--- config.mk ---
export PLATFORM = asap7
export DESIGN_NAME = muladdsub_lfsr
export DESIGN_NICKNAME = d
export VERILOG_FILES = /design/src/rtl/muladdsub_lfsr.sv
export SDC_FILE = /design/constraint.sdc
export NUM_CORES = 1
export LEC_CHECK = 0
export ABC_AREA = 1
export BUFFER_PORTS_ARGS = -buffer_cell BUFx4_ASAP7_75t_R
export CAP_MARGIN = 20
export CORE_MARGIN = 2
export CORE_UTILIZATION = 55
export CORNER = WC
export DETAILED_ROUTE_END_ITERATION = 12
export HOLD_SLACK_MARGIN = 3.0
export PLACE_DENSITY_LB_ADDON = 0.08
export SYNTH_ARGS = -nofsm -noshare
export SYNTH_HDL_FRONTEND = slang
export SYNTH_SLANG_ARGS = --single-unit
--- constraint.sdc ---
# times in ps, capacitances in fF
create_clock -name clk -period 440 [get_ports clk]
set_clock_uncertainty 15 [all_clocks]
set_input_delay 66 -clock clk [delete_from_list [all_inputs] [get_ports clk]]
set_output_delay 66 -clock clk [all_outputs]
set_load 1 [all_outputs]
--- src/rtl/muladdsub_lfsr.sv ---
// muladdsub_lfsr: 64-bit Galois LFSR (x^64+x^63+x^61+x^60+1); ports clk, rst, load (reload SEED), step (advance two steps), rnd = {step2, step1}
module muladdsub_lfsr #(
    parameter logic [63:0] SEED = 64'hACE1_F00D
) (
    input  logic         clk,
    input  logic         rst,
    input  logic         load,
    input  logic         step,
    output logic [127:0] rnd
);
    logic [63:0] state, s1, s2;
    function automatic logic [63:0] nxt(input logic [63:0] s);
        return (s >> 1) ^ (s[0] ? 64'hD800_0000_0000_0000 : 64'h0);
    endfunction
    assign s1 = nxt(state);
    assign s2 = nxt(s1);
    assign rnd = {s2, s1};
    always_ff @(posedge clk) begin
        if (rst || load) state <= SEED;
        else if (step) state <= s2;
    end
endmodule

=== Yosys cells after proc, flatten, opt, wreduce, memory -nomap -nowiden ===
Index checks and enable logic that the tools add are counted.

* Register bits after elaboration: 64
* Latch bits: 0
* Memory bits (writable): 0
* Bits in read-only memories: 0
* Input port bits: 4
* Output and inout bits: 128
* Logic and storage cells: 6
* Memories: 0

* Add/sub/neg operators: 0
* Multiply operators: 0
* Divide/modulo/power cells: 0
* Magnitude comparators: 0
* Eq/ne operators: 0
* Shifts and indexed selects: 0
* Mux-type cells: 2
* Bitwise operators: 2
* Reductions and logical operators: 1

{| class="wikitable"
|+ Operators with widths
! cell !! number
|-
| $mux W64 || 2
|-
| $xor A63 B64 Y64 || 2
|-
| $logic_or A1 B1 Y1 || 1
|}

=== Logic depth before layout (Yosys ltp) ===
Gate-level depths: netlist of run 1.

* Depth in word-level cells: 4
* Mapped depth: 5
* Gate-level depth less buffers: 4

=== Worst setup path after synthesis of run 1 ===
OpenSTA, ideal clock, no wires.

* Kind: flip-flop to output port
* From: register state[0]
* To: output rnd[123]
* Arrival: 224.7 ps
* Data required time: 359.0 ps
* Slack: 134.3 ps
* Stages on the path, launching flop included: 4
* Buffers on the path: 0
* Cell sequence: DFFHQNx1 > XOR2x2 > XOR2x1 > INVx1

* Cells in the longest elaborated chain, start to end: 3

{| class="wikitable"
|+ Ends and longest elaborated chain
! element !! line !! text
|-
| start, declared || 11 || <nowiki>logic [63:0] state, s1, s2;</nowiki>
|-
| start signal, assigned || 19 || <nowiki>if (rst || load) state <= SEED;</nowiki>
|-
| start signal, assigned || 20 || <nowiki>else if (step) state <= s2;</nowiki>
|-
| $mux W64 || 13 || <nowiki>return (s >> 1) ^ (s[0] ? 64'hD800_0000_0000_0000 : 64'h0);</nowiki>
|-
| $xor A63 B64 Y64 || 13 ||
|-
| named net rnd[60] || 9 || <nowiki>output logic [127:0] rnd</nowiki>
|-
| $xor A63 B64 Y64 || 13 ||
|-
| end, declared || 9 ||
|}

The timed path passes the listed nets, and every way through them passes these cells.

=== Worst setup path in the final report of run 1 ===
* From: register state[0]
* To: output rnd[123]

* Cells in the longest elaborated chain, start to end: 3

{| class="wikitable"
|+ Ends and longest elaborated chain
! element !! line
|-
| $mux W64 || 13
|-
| $xor A63 B64 Y64 (2 in series) || 13
|}

No other way between the ends.

==> flow_metrics.tcl, run 1 <==
set metrics [dict create \
    first_pass_grt_wire_length_um 1440 \
    finalHoldViolCount 0 \
    powerDensity_nw_per_um2 5510 \
    synth_top_cells_by_area "DFFHQNx1_ASAP7_75t_R (40%), BUFx2_ASAP7_75t_R (20%), OA21x2_ASAP7_75t_R (19%)" \
    clock_sinks 64 \
    horizontal_extent_of_the_die_um 13.2 \
    yosys.cell_types.count 16 \
    design.portCount 132 \
    tightestPinTransition_ps 212 \
    seq_area_frac_synth_pct 39.9 \
    crit_path_start_kind "flip-flop" \
    slew_viol_final 0 \
    synthesis.instances 409 \
    final.setup.tns_ps 0 \
    grt_util_m2_pct 13.2 \
    fmax_ghz 2.35 \
    vias 2871 \
    final_layout_size_suffix_gt1_share_pct 60.4 \
    final.min_clock_period_ps 425 \
    detail_route.first_pass.iterations 4 \
    clock_tree.htree_level_count 3 \
    detailed_router_s_first_iteration_violation_count 83 \
    top_register "state" \
    grt_start_max_net_pins 70 \
    num_antenna_cells 0 \
    setup_repair_after_global_routing_missed_its_margin "no" \
    worstSetupPathType "flip-flop to primary output" \
    result_of_the_run "finished clean" \
    internal_power_mw 0.221 \
    largest_register_ff_count 64 \
    net-switching-power_mw 0.0686 \
    finalNetCount 413 \
    power_switching_share_pct 23.6 \
    wirelength_um 903 \
    track_usage_pct 6.25 \
    area_share_of_the_largest_cell_type_after_synthesis_pct 39.9 \
    grt.busiest_layer "M2" \
    global_route.overflow_total 0 \
    vdd.ir_drop.worst_mv 1.37 \
    seq_power_share_pct 49.1 \
    timing.slew.headroom_pct 33.7 \
    clock_edge_transition_at_the_registers_on_the_reported_setup_and_hold_paths_ps 48 \
    clock-root-buffer "BUFx2_ASAP7_75t_R" \
    cts_post_setup_buffers_inserted 1 \
    cts_hold_repair.buffers 0 \
    power.total_mw 0.290 \
    numCtsBuffers 9 \
    max_cap_viol_count 0 \
    hpwlAfterDp_um 683 \
    layout-area-overhead-vs-synth_pct 12.8 \
    synth.net_count 413 \
    fin_crit_sh_pct 96.7 \
    post-synth-top-area-cell "DFFHQNx1_ASAP7_75t_R" \
    ys_seq_elements 64 \
    cts.path.max_buffers 2 \
    power.clock.fraction_pct 33.9 \
    post_drt_via_cell_ratio 5.98 \
    worst_ep_required_time_ps 359 \
    number_of_global_route_vias_before_repair 2692 \
    combinationalPowerShare_pct 17.0 \
    avgRoutedWirePerCell_um 1.88 \
    gr-usage-m3_pct 10.8 \
    critical_path_peak_fanout 2 \
    core_region_area_um2 81.3 \
    start_util_pct 57.5 \
    globalRoutem4Util_pct 3.65 \
    drcViolationCount 0 \
    worstPathArrival_ps 344 \
    synth_warnings 1 \
    floorplan.die.height_um 13.2 \
    die-area_um2 175 \
    ant_nets 0 \
    cp-end-kind "primary output" \
    hold_class "primary input to flip-flop" \
    cts_tree "built" \
    cts-resized-gates 0 \
    placement_rows 33 \
    setup-violations-final 0 \
    power.leakage_nw 883 \
    nFillCells 451 \
    largest_registers_ranked_by_flip_flop_count "state (64)" \
    placement.io_buffers 131 \
    finalWeightedCongestion 0.537 \
    clock_network_latency_to_the_later_pin_of_the_worst_skew_pair_ps 94 \
    avgSynthCellArea_um2 0.114 \
    netlist_area_pre_place_um2 46.7 \
]
==> power by group through the flow <==
stage	Sequential, mW	Clock [mW]	Combinational [mW]
finish	0.142	0.0984	0.0495
global route	0.143	0.103	0.0527
CTS	0.143	0.0992	0.0504
detailed placement	0.148	0	0.0500
global placement	0.148	0	0.0498
floorplan	0.148	0	0.0401
==> worst max-delay path: stages (launching register included) <==
cell and delay (ps):
DFFHQNx1_ASAP7_75t_R 94, XOR2x2_ASAP7_75t_R 63, XOR2x1_ASAP7_75t_R 38, INVx1_ASAP7_75t_R 17
BUFx4_ASAP7_75t_R 41
==> final cells by class <==
type | count | area, um^2 | area share, %
clock buffers | 16 | 1.74 | 3.29
inverters | 64 | 2.87 | 5.45
multi-input cells | 135 | 13.7 | 26.1
flip-flops and latches | 64 | 18.7 | 35.4
well taps | 66 | 1.92 | 3.65
repair buffers | 135 | 13.7 | 26.1
==> cells in the final DEF, fill, tap and decap left out, types with 2 or more instances in the layout <==
cell type and count:
XOR2x2_ASAP7_75t_R 5, OA21x2_ASAP7_75t_R 86, BUFx10_ASAP7_75t_R 4, BUFx2_ASAP7_75t_R 13, NAND2x1_ASAP7_75t_R 5, OA211x2_ASAP7_75t_R 5, BUFx5_ASAP7_75t_R 2, DFFHQNx1_ASAP7_75t_R 64
AO21x1_ASAP7_75t_R 31, INVx1_ASAP7_75t_R 62, BUFx4_ASAP7_75t_R 131
==> layer usage <==
| layer | wire length, um | part of all wire, % |
|---|---|---|
| M4 | 100 | 11 |
| M6 | 0 | 0 |
| M5 | 64 | 7.1 |
| M2 | 348 | 39 |
| M7 | 0 | 0 |
| M3 | 390 | 43 |
==> cell usage after synthesis <==
| master | number |
|---|---|
| BUFx2_ASAP7_75t_R | 131 |
| OA21x2_ASAP7_75t_R | 86 |
| DFFHQNx1_ASAP7_75t_R | 64 |
| INVx1_ASAP7_75t_R | 62 |
| AO21x1_ASAP7_75t_R | 31 |
| BUFx3_ASAP7_75t_R | 9 |
| NAND2x1_ASAP7_75t_R | 5 |
| OA211x2_ASAP7_75t_R | 5 |
| XOR2x2_ASAP7_75t_R | 5 |
| BUFx6f_ASAP7_75t_R | 4 |
| BUFx12f_ASAP7_75t_R | 2 |
| AOI21x1_ASAP7_75t_R | 1 |
| INVx3_ASAP7_75t_R | 1 |
| INVx4_ASAP7_75t_R | 1 |
| NOR2x2_ASAP7_75t_R | 1 |
| XOR2x1_ASAP7_75t_R | 1 |
==> cell families after synthesis <==
| kind of cell | count (synthesis) | share of synthesized area (%) |
|---|---|---|
| buf+inv | 210 | 30.6 |
| compound gates | 123 | 26.1 |
| flops | 64 | 39.9 |
| xor+xnor | 6 | 2.09 |
| simple gates | 6 | 1.25 |
==> per-stage QoR <==
step	setup slack (ps)	cells	util [%]	cell area, um^2	hold slack [ps]
2_1_floorplan	134	409	-	46.7	80.0
3_3_place_gp	81.0	462	62.5	50.8	84.5
3_5_place_dp	77.2	462	62.5	50.8	86.2
4_1_cts	9.46	479	64.7	52.6	30.8
5_1_grt	0.287	480	64.8	52.7	31.6
6_report	14.5	480	64.8	52.7	34.7
==> worst paths after layout <==
path                            startpoint        end  slack, ps  depth (start not counted)
worst max register to register    state[0]  state[58]        169                          3
worst min-delay path                  step   state[2]         35                          2
worst min register to register   state[24]  state[22]         78                          2
worst max-delay path              state[0]   rnd[123]         15                          4
Power figures use the tool's default switching activity.
==> run 2, diff against run 1 <==
--- a/config.mk
+++ b/config.mk
@@ -12,8 +12,9 @@
 export CORE_UTILIZATION = 55
 export CORNER = WC
 export DETAILED_ROUTE_END_ITERATION = 12
+export GPL_TIMING_DRIVEN = 0
 export HOLD_SLACK_MARGIN = 3.0
-export PLACE_DENSITY_LB_ADDON = 0.08
+export PLACE_DENSITY = 0.87
 export SYNTH_ARGS = -nofsm -noshare
 export SYNTH_HDL_FRONTEND = slang
 export SYNTH_SLANG_ARGS = --single-unit
==> run 2 against run 1 <==
Against the previous run: register-to-register slack worse by 52 ps; cell area is 22% higher; first-iteration DRC count fell by 1.2%; non-clock buffer count rose by 145; via count grew 23%; wire length increased by 18%; sequential cell count did not move; worst hold slack improved by 19 ps; largest cell class is now non-clock buffers; highest routed layer unchanged.
==> flow_metrics.tcl, run 2 (synthesis results as in run 1) <==
set metrics [dict create \
    dpl-instance-area_um2 62.0 \
    combinationalPowerShare_pct 20.1 \
    cts_tree "built" \
    number_of_global_route_vias_before_repair 3329 \
    clock_sinks 64 \
    result_of_the_run "finished clean" \
    worstPathArrival_ps 345 \
    num_antenna_cells 0 \
    placement.io_buffers 131 \
    final.min_clock_period_ps 426 \
    powerDensity_nw_per_um2 5020 \
    detailed_router_s_first_iteration_violation_count 82 \
    layout.cell_area.non_filler_um2 64.4 \
    numCtsBuffers 9 \
    critical_path_peak_fanout 2 \
    tightestPinTransition_ps 78.3 \
    vias 3543 \
    worstSetupPathType "flip-flop to primary output" \
    fin_crit_sh_pct 96.8 \
    net-switching-power_mw 0.0756 \
    global_route.overflow_total 0 \
    setup-violations-final 0 \
    horizontal_extent_of_the_die_um 13.2 \
    avgRoutedWirePerCell_um 1.71 \
    die-area_um2 175 \
    crit_path_start_kind "flip-flop" \
    final_common_cell "BUFx2_ASAP7_75t_R" \
    finalHoldViolCount 0 \
    floorplan.die.height_um 13.2 \
    crit_chain "XOR2x2 -> XOR2x1 -> INVx1 -> BUFx4f" \
    cpPeakStageDelay_ps 98 \
    timing.critical_path.max_delay_family "XOR/XNOR gates" \
    core_region_area_um2 81.3 \
    vdd.ir_drop.worst_mv 2.01 \
    seq_power_share_pct 44.1 \
    hpwlAfterDp_um 885 \
    track_usage_pct 7.47 \
    fmax_ghz 2.35 \
    hold_class "primary input to flip-flop" \
    placement_rows 33 \
    start_util_pct 57.5 \
    timing.slew.headroom_pct 75.5 \
    post_drt_via_cell_ratio 5.67 \
    drcViolationCount 0 \
    timing.critical_path.buf_inv 2 \
    power_switching_share_pct 23.4 \
    slew_viol_final 0 \
    design.portCount 132 \
    max_cap_viol_count 0 \
    first_pass_grt_wire_length_um 1710 \
    clock_network_latency_to_the_later_pin_of_the_worst_skew_pair_ps 94 \
    largest_register_ff_count 64 \
    final.setup.tns_ps 0 \
    most-common-layout-cells "BUFx2_ASAP7_75t_R (143), BUFx4_ASAP7_75t_R (130), OA21x2_ASAP7_75t_R (86), DFFHQNx1_ASAP7_75t_R (64), INVx1_ASAP7_75t_R (62)" \
    cp-end-kind "primary output" \
    power.clock.fraction_pct 35.7 \
    clock_edge_transition_at_the_registers_on_the_reported_setup_and_hold_paths_ps 56 \
    largest_registers_ranked_by_flip_flop_count "state (64)" \
    grt_start_max_net_pins 12 \
    final_layout_size_suffix_gt1_share_pct 70.7 \
    wirelength_um 1070 \
    power.leakage_nw 1160 \
    fin_hold_ws_ps 53.6 \
    finalNetCount 558 \
    ant_nets 0 \
    internal_power_mw 0.246 \
    crit_path_top_delay_cell "DFFHQNx1_ASAP7_75t_R" \
    worst_ep_required_time_ps 359 \
    setup_repair_after_global_routing_missed_its_margin "no" \
    detail_route.first_pass.iterations 3 \
    cts.path.max_buffers 2 \
    clock-root-buffer "BUFx2_ASAP7_75t_R" \
    top_register "state" \
    clock_tree.htree_level_count 3 \
    cts_hold_repair.buffers 0 \
    finalWeightedCongestion 0.532 \
    layout-area-overhead-vs-synth_pct 37.7 \
]
[run 2: changes by cell type in the layout (fill, tap and decap cells not counted), moves of 2 or more]
cell                 before  now
BUFx2_ASAP7_75t_R        13  143
BUFx3_ASAP7_75t_R         0   10
BUFx6f_ASAP7_75t_R        0    4
BUFx12f_ASAP7_75t_R       0    2
BUFx5_ASAP7_75t_R         2    0
[run 2: timing repair]
item	in CTS	in global routing
setup buffers	1	4
gates resized for setup	0	1
endpoints found under the hold margin	0	0
endpoints found under the setup margin	1	3
gates cloned	0	0
pin swaps	0	3
[run 2: routing by layer]
layer | routed length [um] | vias up | track usage (%) | part of all wire [%]
M2 | 386 | 1782 | 15.0 | 36
M3 | 499 | 253 | 14.6 | 47
M6 | 0 | 0 | 0 | 0
M5 | 56 | 0 | 2.50 | 5.2
M7 | 0 | - | 0 | 0
M1 | - | 1437 | - | -
M4 | 126 | 71 | 4.57 | 12
[run 2: cell type report]
| class | instances | area, um^2 |
|---|---|---|
| inverters | 64 | 2.87 |
| fillers | 410 | 17.0 |
| repair buffers | 136 | 13.8 |
| flip-flops and latches | 64 | 18.7 |
| plain buffers | 144 | 11.3 |
| clock buffers | 15 | 1.98 |
| multi-input cells | 135 | 13.7 |
| clock inverters | 1 | 0.102 |
| well taps | 66 | 1.92 |
[run 2: metrics by stage]
step / utilization, % / power [mW] / setup WS (ps) / std cells
floorplan: - / 0.188 / 134 / 409
finish: 79.1 / 0.323 / 14.3 / 625
global placement: 76.3 / 0.212 / 85.4 / 606
CTS: 78.9 / 0.323 / 1.16 / 623
detailed placement: 76.3 / 0.213 / 83.2 / 606
global route: 79.1 / 0.332 / 1.62 / 625
[run 2: final timing paths]
check	start	slack (ps)	end	cells past startpoint
worst max-delay path	state[61]	14	rnd[123]	4
worst min-delay path	step	54	state[2]	3
worst max register to register	state[0]	116	state[58]	5
worst min register to register	state[33]	81	state[31]	2
[run 2: tightest hold or removal path: cells and delay by family]
kind / cells / cell delay [ps]
buf+inv: 2 / 88
compound gates: 1 / 38
[run 2: power groups by stage]
stage | Combinational, mW | Clock (mW) | Sequential, mW
finish | 0.0651 | 0.115 | 0.143
floorplan | 0.0401 | 0 | 0.148
CTS | 0.0655 | 0.115 | 0.143
detailed placement | 0.0650 | 0 | 0.148
global route | 0.0687 | 0.120 | 0.143
global placement | 0.0641 | 0 | 0.148
==> run 3, diff against run 2 <==
--- a/config.mk
+++ b/config.mk
@@ -14,7 +14,8 @@
 export DETAILED_ROUTE_END_ITERATION = 12
 export GPL_TIMING_DRIVEN = 0
 export HOLD_SLACK_MARGIN = 3.0
-export PLACE_DENSITY = 0.87
+export PLACE_DENSITY = 0.93
+export RECOVER_POWER = 100
 export SYNTH_ARGS = -nofsm -noshare
 export SYNTH_HDL_FRONTEND = slang
 export SYNTH_SLANG_ARGS = --single-unit
==> run 3 against run 2 <==
Against the previous run: sequential share of layout area decreased by 0.10 points; combinational power about the same; highest routed layer unchanged; cell area is 0.36% higher; first-iteration DRC count is 22% higher; via count is 2.3% higher.
==> flow_metrics.tcl, run 3 (synthesis results as in run 1) <==
set metrics [dict create \
    power.leakage_nw 1160 \
    layout-area-overhead-vs-synth_pct 38.2 \
    ff2ff_path_depth 5 \
    cts.path.max_buffers 2 \
    floorplan.die.height_um 13.2 \
    first_pass_grt_wire_length_um 1740 \
    dpl-instance-area_um2 62.0 \
    largest_registers_ranked_by_flip_flop_count "state (64)" \
    clock-root-buffer "BUFx2_ASAP7_75t_R" \
    most-common-layout-cells "BUFx2_ASAP7_75t_R (144), BUFx4_ASAP7_75t_R (129), OA21x2_ASAP7_75t_R (86), DFFHQNx1_ASAP7_75t_R (64), INVx1_ASAP7_75t_R (62)" \
    fin_crit_sh_pct 96.4 \
    clock_tree.htree_level_count 3 \
    vdd.ir_drop.worst_mv 2.63 \
    num_antenna_cells 0 \
    avgRoutedWirePerCell_um 1.78 \
    placement.io_buffers 131 \
    die-area_um2 175 \
    critical_path_peak_fanout 4 \
    clock_network_latency_to_the_later_pin_of_the_worst_skew_pair_ps 97 \
    worstSetupPathType "flip-flop to primary output" \
    result_of_the_run "finished clean" \
    vias 3623 \
    utilization_pct 79.4 \
    final_common_cell "BUFx2_ASAP7_75t_R" \
    numCtsBuffers 9 \
    multiInputGateArea_um2 13.7 \
    number_of_global_route_vias_before_repair 3347 \
    largest_register_ff_count 64 \
    max_cap_viol_count 0 \
    finalHoldViolCount 0 \
    detail_route.first_pass.iterations 4 \
    final_layout_size_suffix_gt1_share_pct 70.7 \
    post_drt_via_cell_ratio 5.79 \
    register_area_um2 18.7 \
    fmax_ghz 2.36 \
    finalWeightedCongestion 0.545 \
    core_region_area_um2 81.3 \
    clock_edge_transition_at_the_registers_on_the_reported_setup_and_hold_paths_ps 51 \
    drcViolationCount 0 \
    top_register "state" \
    pre_cts_setup_slack_ps 85.0 \
    holdCritStartpoint "step" \
    setup-violations-final 0 \
    final.setup.tns_ps 0 \
    cp-end-kind "primary output" \
    worst_ep_required_time_ps 359 \
    cts_hold_repair.buffers 0 \
    hpwlAfterDp_um 908 \
    tightestPinTransition_ps 83.2 \
    ff2ff_setup_slack_ps 119 \
    hold_class "primary input to flip-flop" \
    postLayoutSetupSlackWorst_ps 15.7 \
    crit_path_start_kind "flip-flop" \
    nFillCells 392 \
    worstReg2RegEnd "state[62]" \
    worstPathArrival_ps 343 \
    cts_tree "built" \
    finalNetCount 559 \
    track_usage_pct 7.68 \
    ant_nets 0 \
    horizontal_extent_of_the_die_um 13.2 \
    slew_viol_final 0 \
    wirelength_um 1120 \
    timing.slew.headroom_pct 74.0 \
    worst_case_hold_path_end_point "state[13]" \
    clock_sinks 64 \
    start_util_pct 57.5 \
    worstHoldPathCells 3 \
    layout.cell_area.non_filler_um2 64.6 \
    worst_r2r_startpoint "state[0]" \
    global_route.overflow_total 0 \
    final.min_clock_period_ps 424 \
    detailed_router_s_first_iteration_violation_count 100 \
    setup_repair_after_global_routing_missed_its_margin "no" \
    grt_start_max_net_pins 12 \
    placement_rows 33 \
    design.portCount 132 \
    powerDensity_nw_per_um2 5120 \
]
==> run 3: changes by cell type in the layout (fill, tap and decap cells not counted) <==
cell / change
BUFx10_ASAP7_75t_R: -2
BUFx2_ASAP7_75t_R: +1
BUFx24_ASAP7_75t_R: +1
BUFx3_ASAP7_75t_R: -1
BUFx4_ASAP7_75t_R: -1
BUFx4f_ASAP7_75t_R: +3
INVx3_ASAP7_75t_R: +1
INVx5_ASAP7_75t_R: -1
==> run 3: timing repair <==
item                                    in CTS  in global routing
endpoints found under the setup margin       1                  3
pin swaps                                    0                  3
endpoints found under the hold margin        0                  0
resized for setup                            0                  2
setup buffers                                2                  4
==> run 3: per-layer routing <==
metal | wire length, um | global-route usage [%] | vias up
M1 | - | - | 1438
M2 | 383 | 14.9 | 1855
M3 | 528 | 15.0 | 253
M4 | 148 | 4.90 | 77
M5 | 57 | 2.98 | 0
M6 | 0 | 0 | 0
M7 | 0 | 0 | -
==> run 3: layout make-up <==
class                   count  share of cell area [%]
flip-flops and latches     64                    28.9
repair buffers            137                    21.4
multi-input cells         135                    21.3
plain buffers             144                    17.5
inverters                  64                    4.45
clock buffers              15                    3.36
well taps                  66                    2.98
clock inverters             1                   0.113
==> run 3: worst max path at each step <==
stage / start / endpoint / slack [ps] / cells after the start
finish: state[0] / rnd[126] / 16 / 4
global route: state[61] / rnd[123] / 2 / 4
CTS: state[0] / rnd[123] / 3 / 4
detailed placement: state[0] / rnd[123] / 85 / 4
global placement: state[0] / rnd[123] / 86 / 4
floorplan: state[0] / rnd[123] / 134 / 3
==> run 3: worst max-delay path, stage by stage (launching register included) <==
cell	delay, ps
DFFHQNx1_ASAP7_75t_R	96
BUFx3_ASAP7_75t_R	43
BUFx2_ASAP7_75t_R	32
XOR2x2_ASAP7_75t_R	51
BUFx4f_ASAP7_75t_R	27
==> run 3: report_power, final <==
group | leakage (nW) | switching [mW] | internal [mW] | total [mW]
Clock | 41.6 | 0.0489 | 0.0736 | 0.123
Sequential | 180 | 0.00187 | 0.140 | 0.143
Combinational | 941 | 0.0252 | 0.0392 | 0.0653
==> run 3: through the flow <==
| stage | hold WS, ps | power, mW | std cells |
|---|---|---|---|
| 2_1_floorplan | 80.0 | 0.188 | 409 |
| 3_3_place_gp | 83.0 | 0.212 | 606 |
| 3_5_place_dp | 82.8 | 0.213 | 606 |
| 4_1_cts | 51.1 | 0.331 | 624 |
| 5_1_grt | 45.8 | 0.339 | 626 |
| 6_report | 56.6 | 0.330 | 626 |
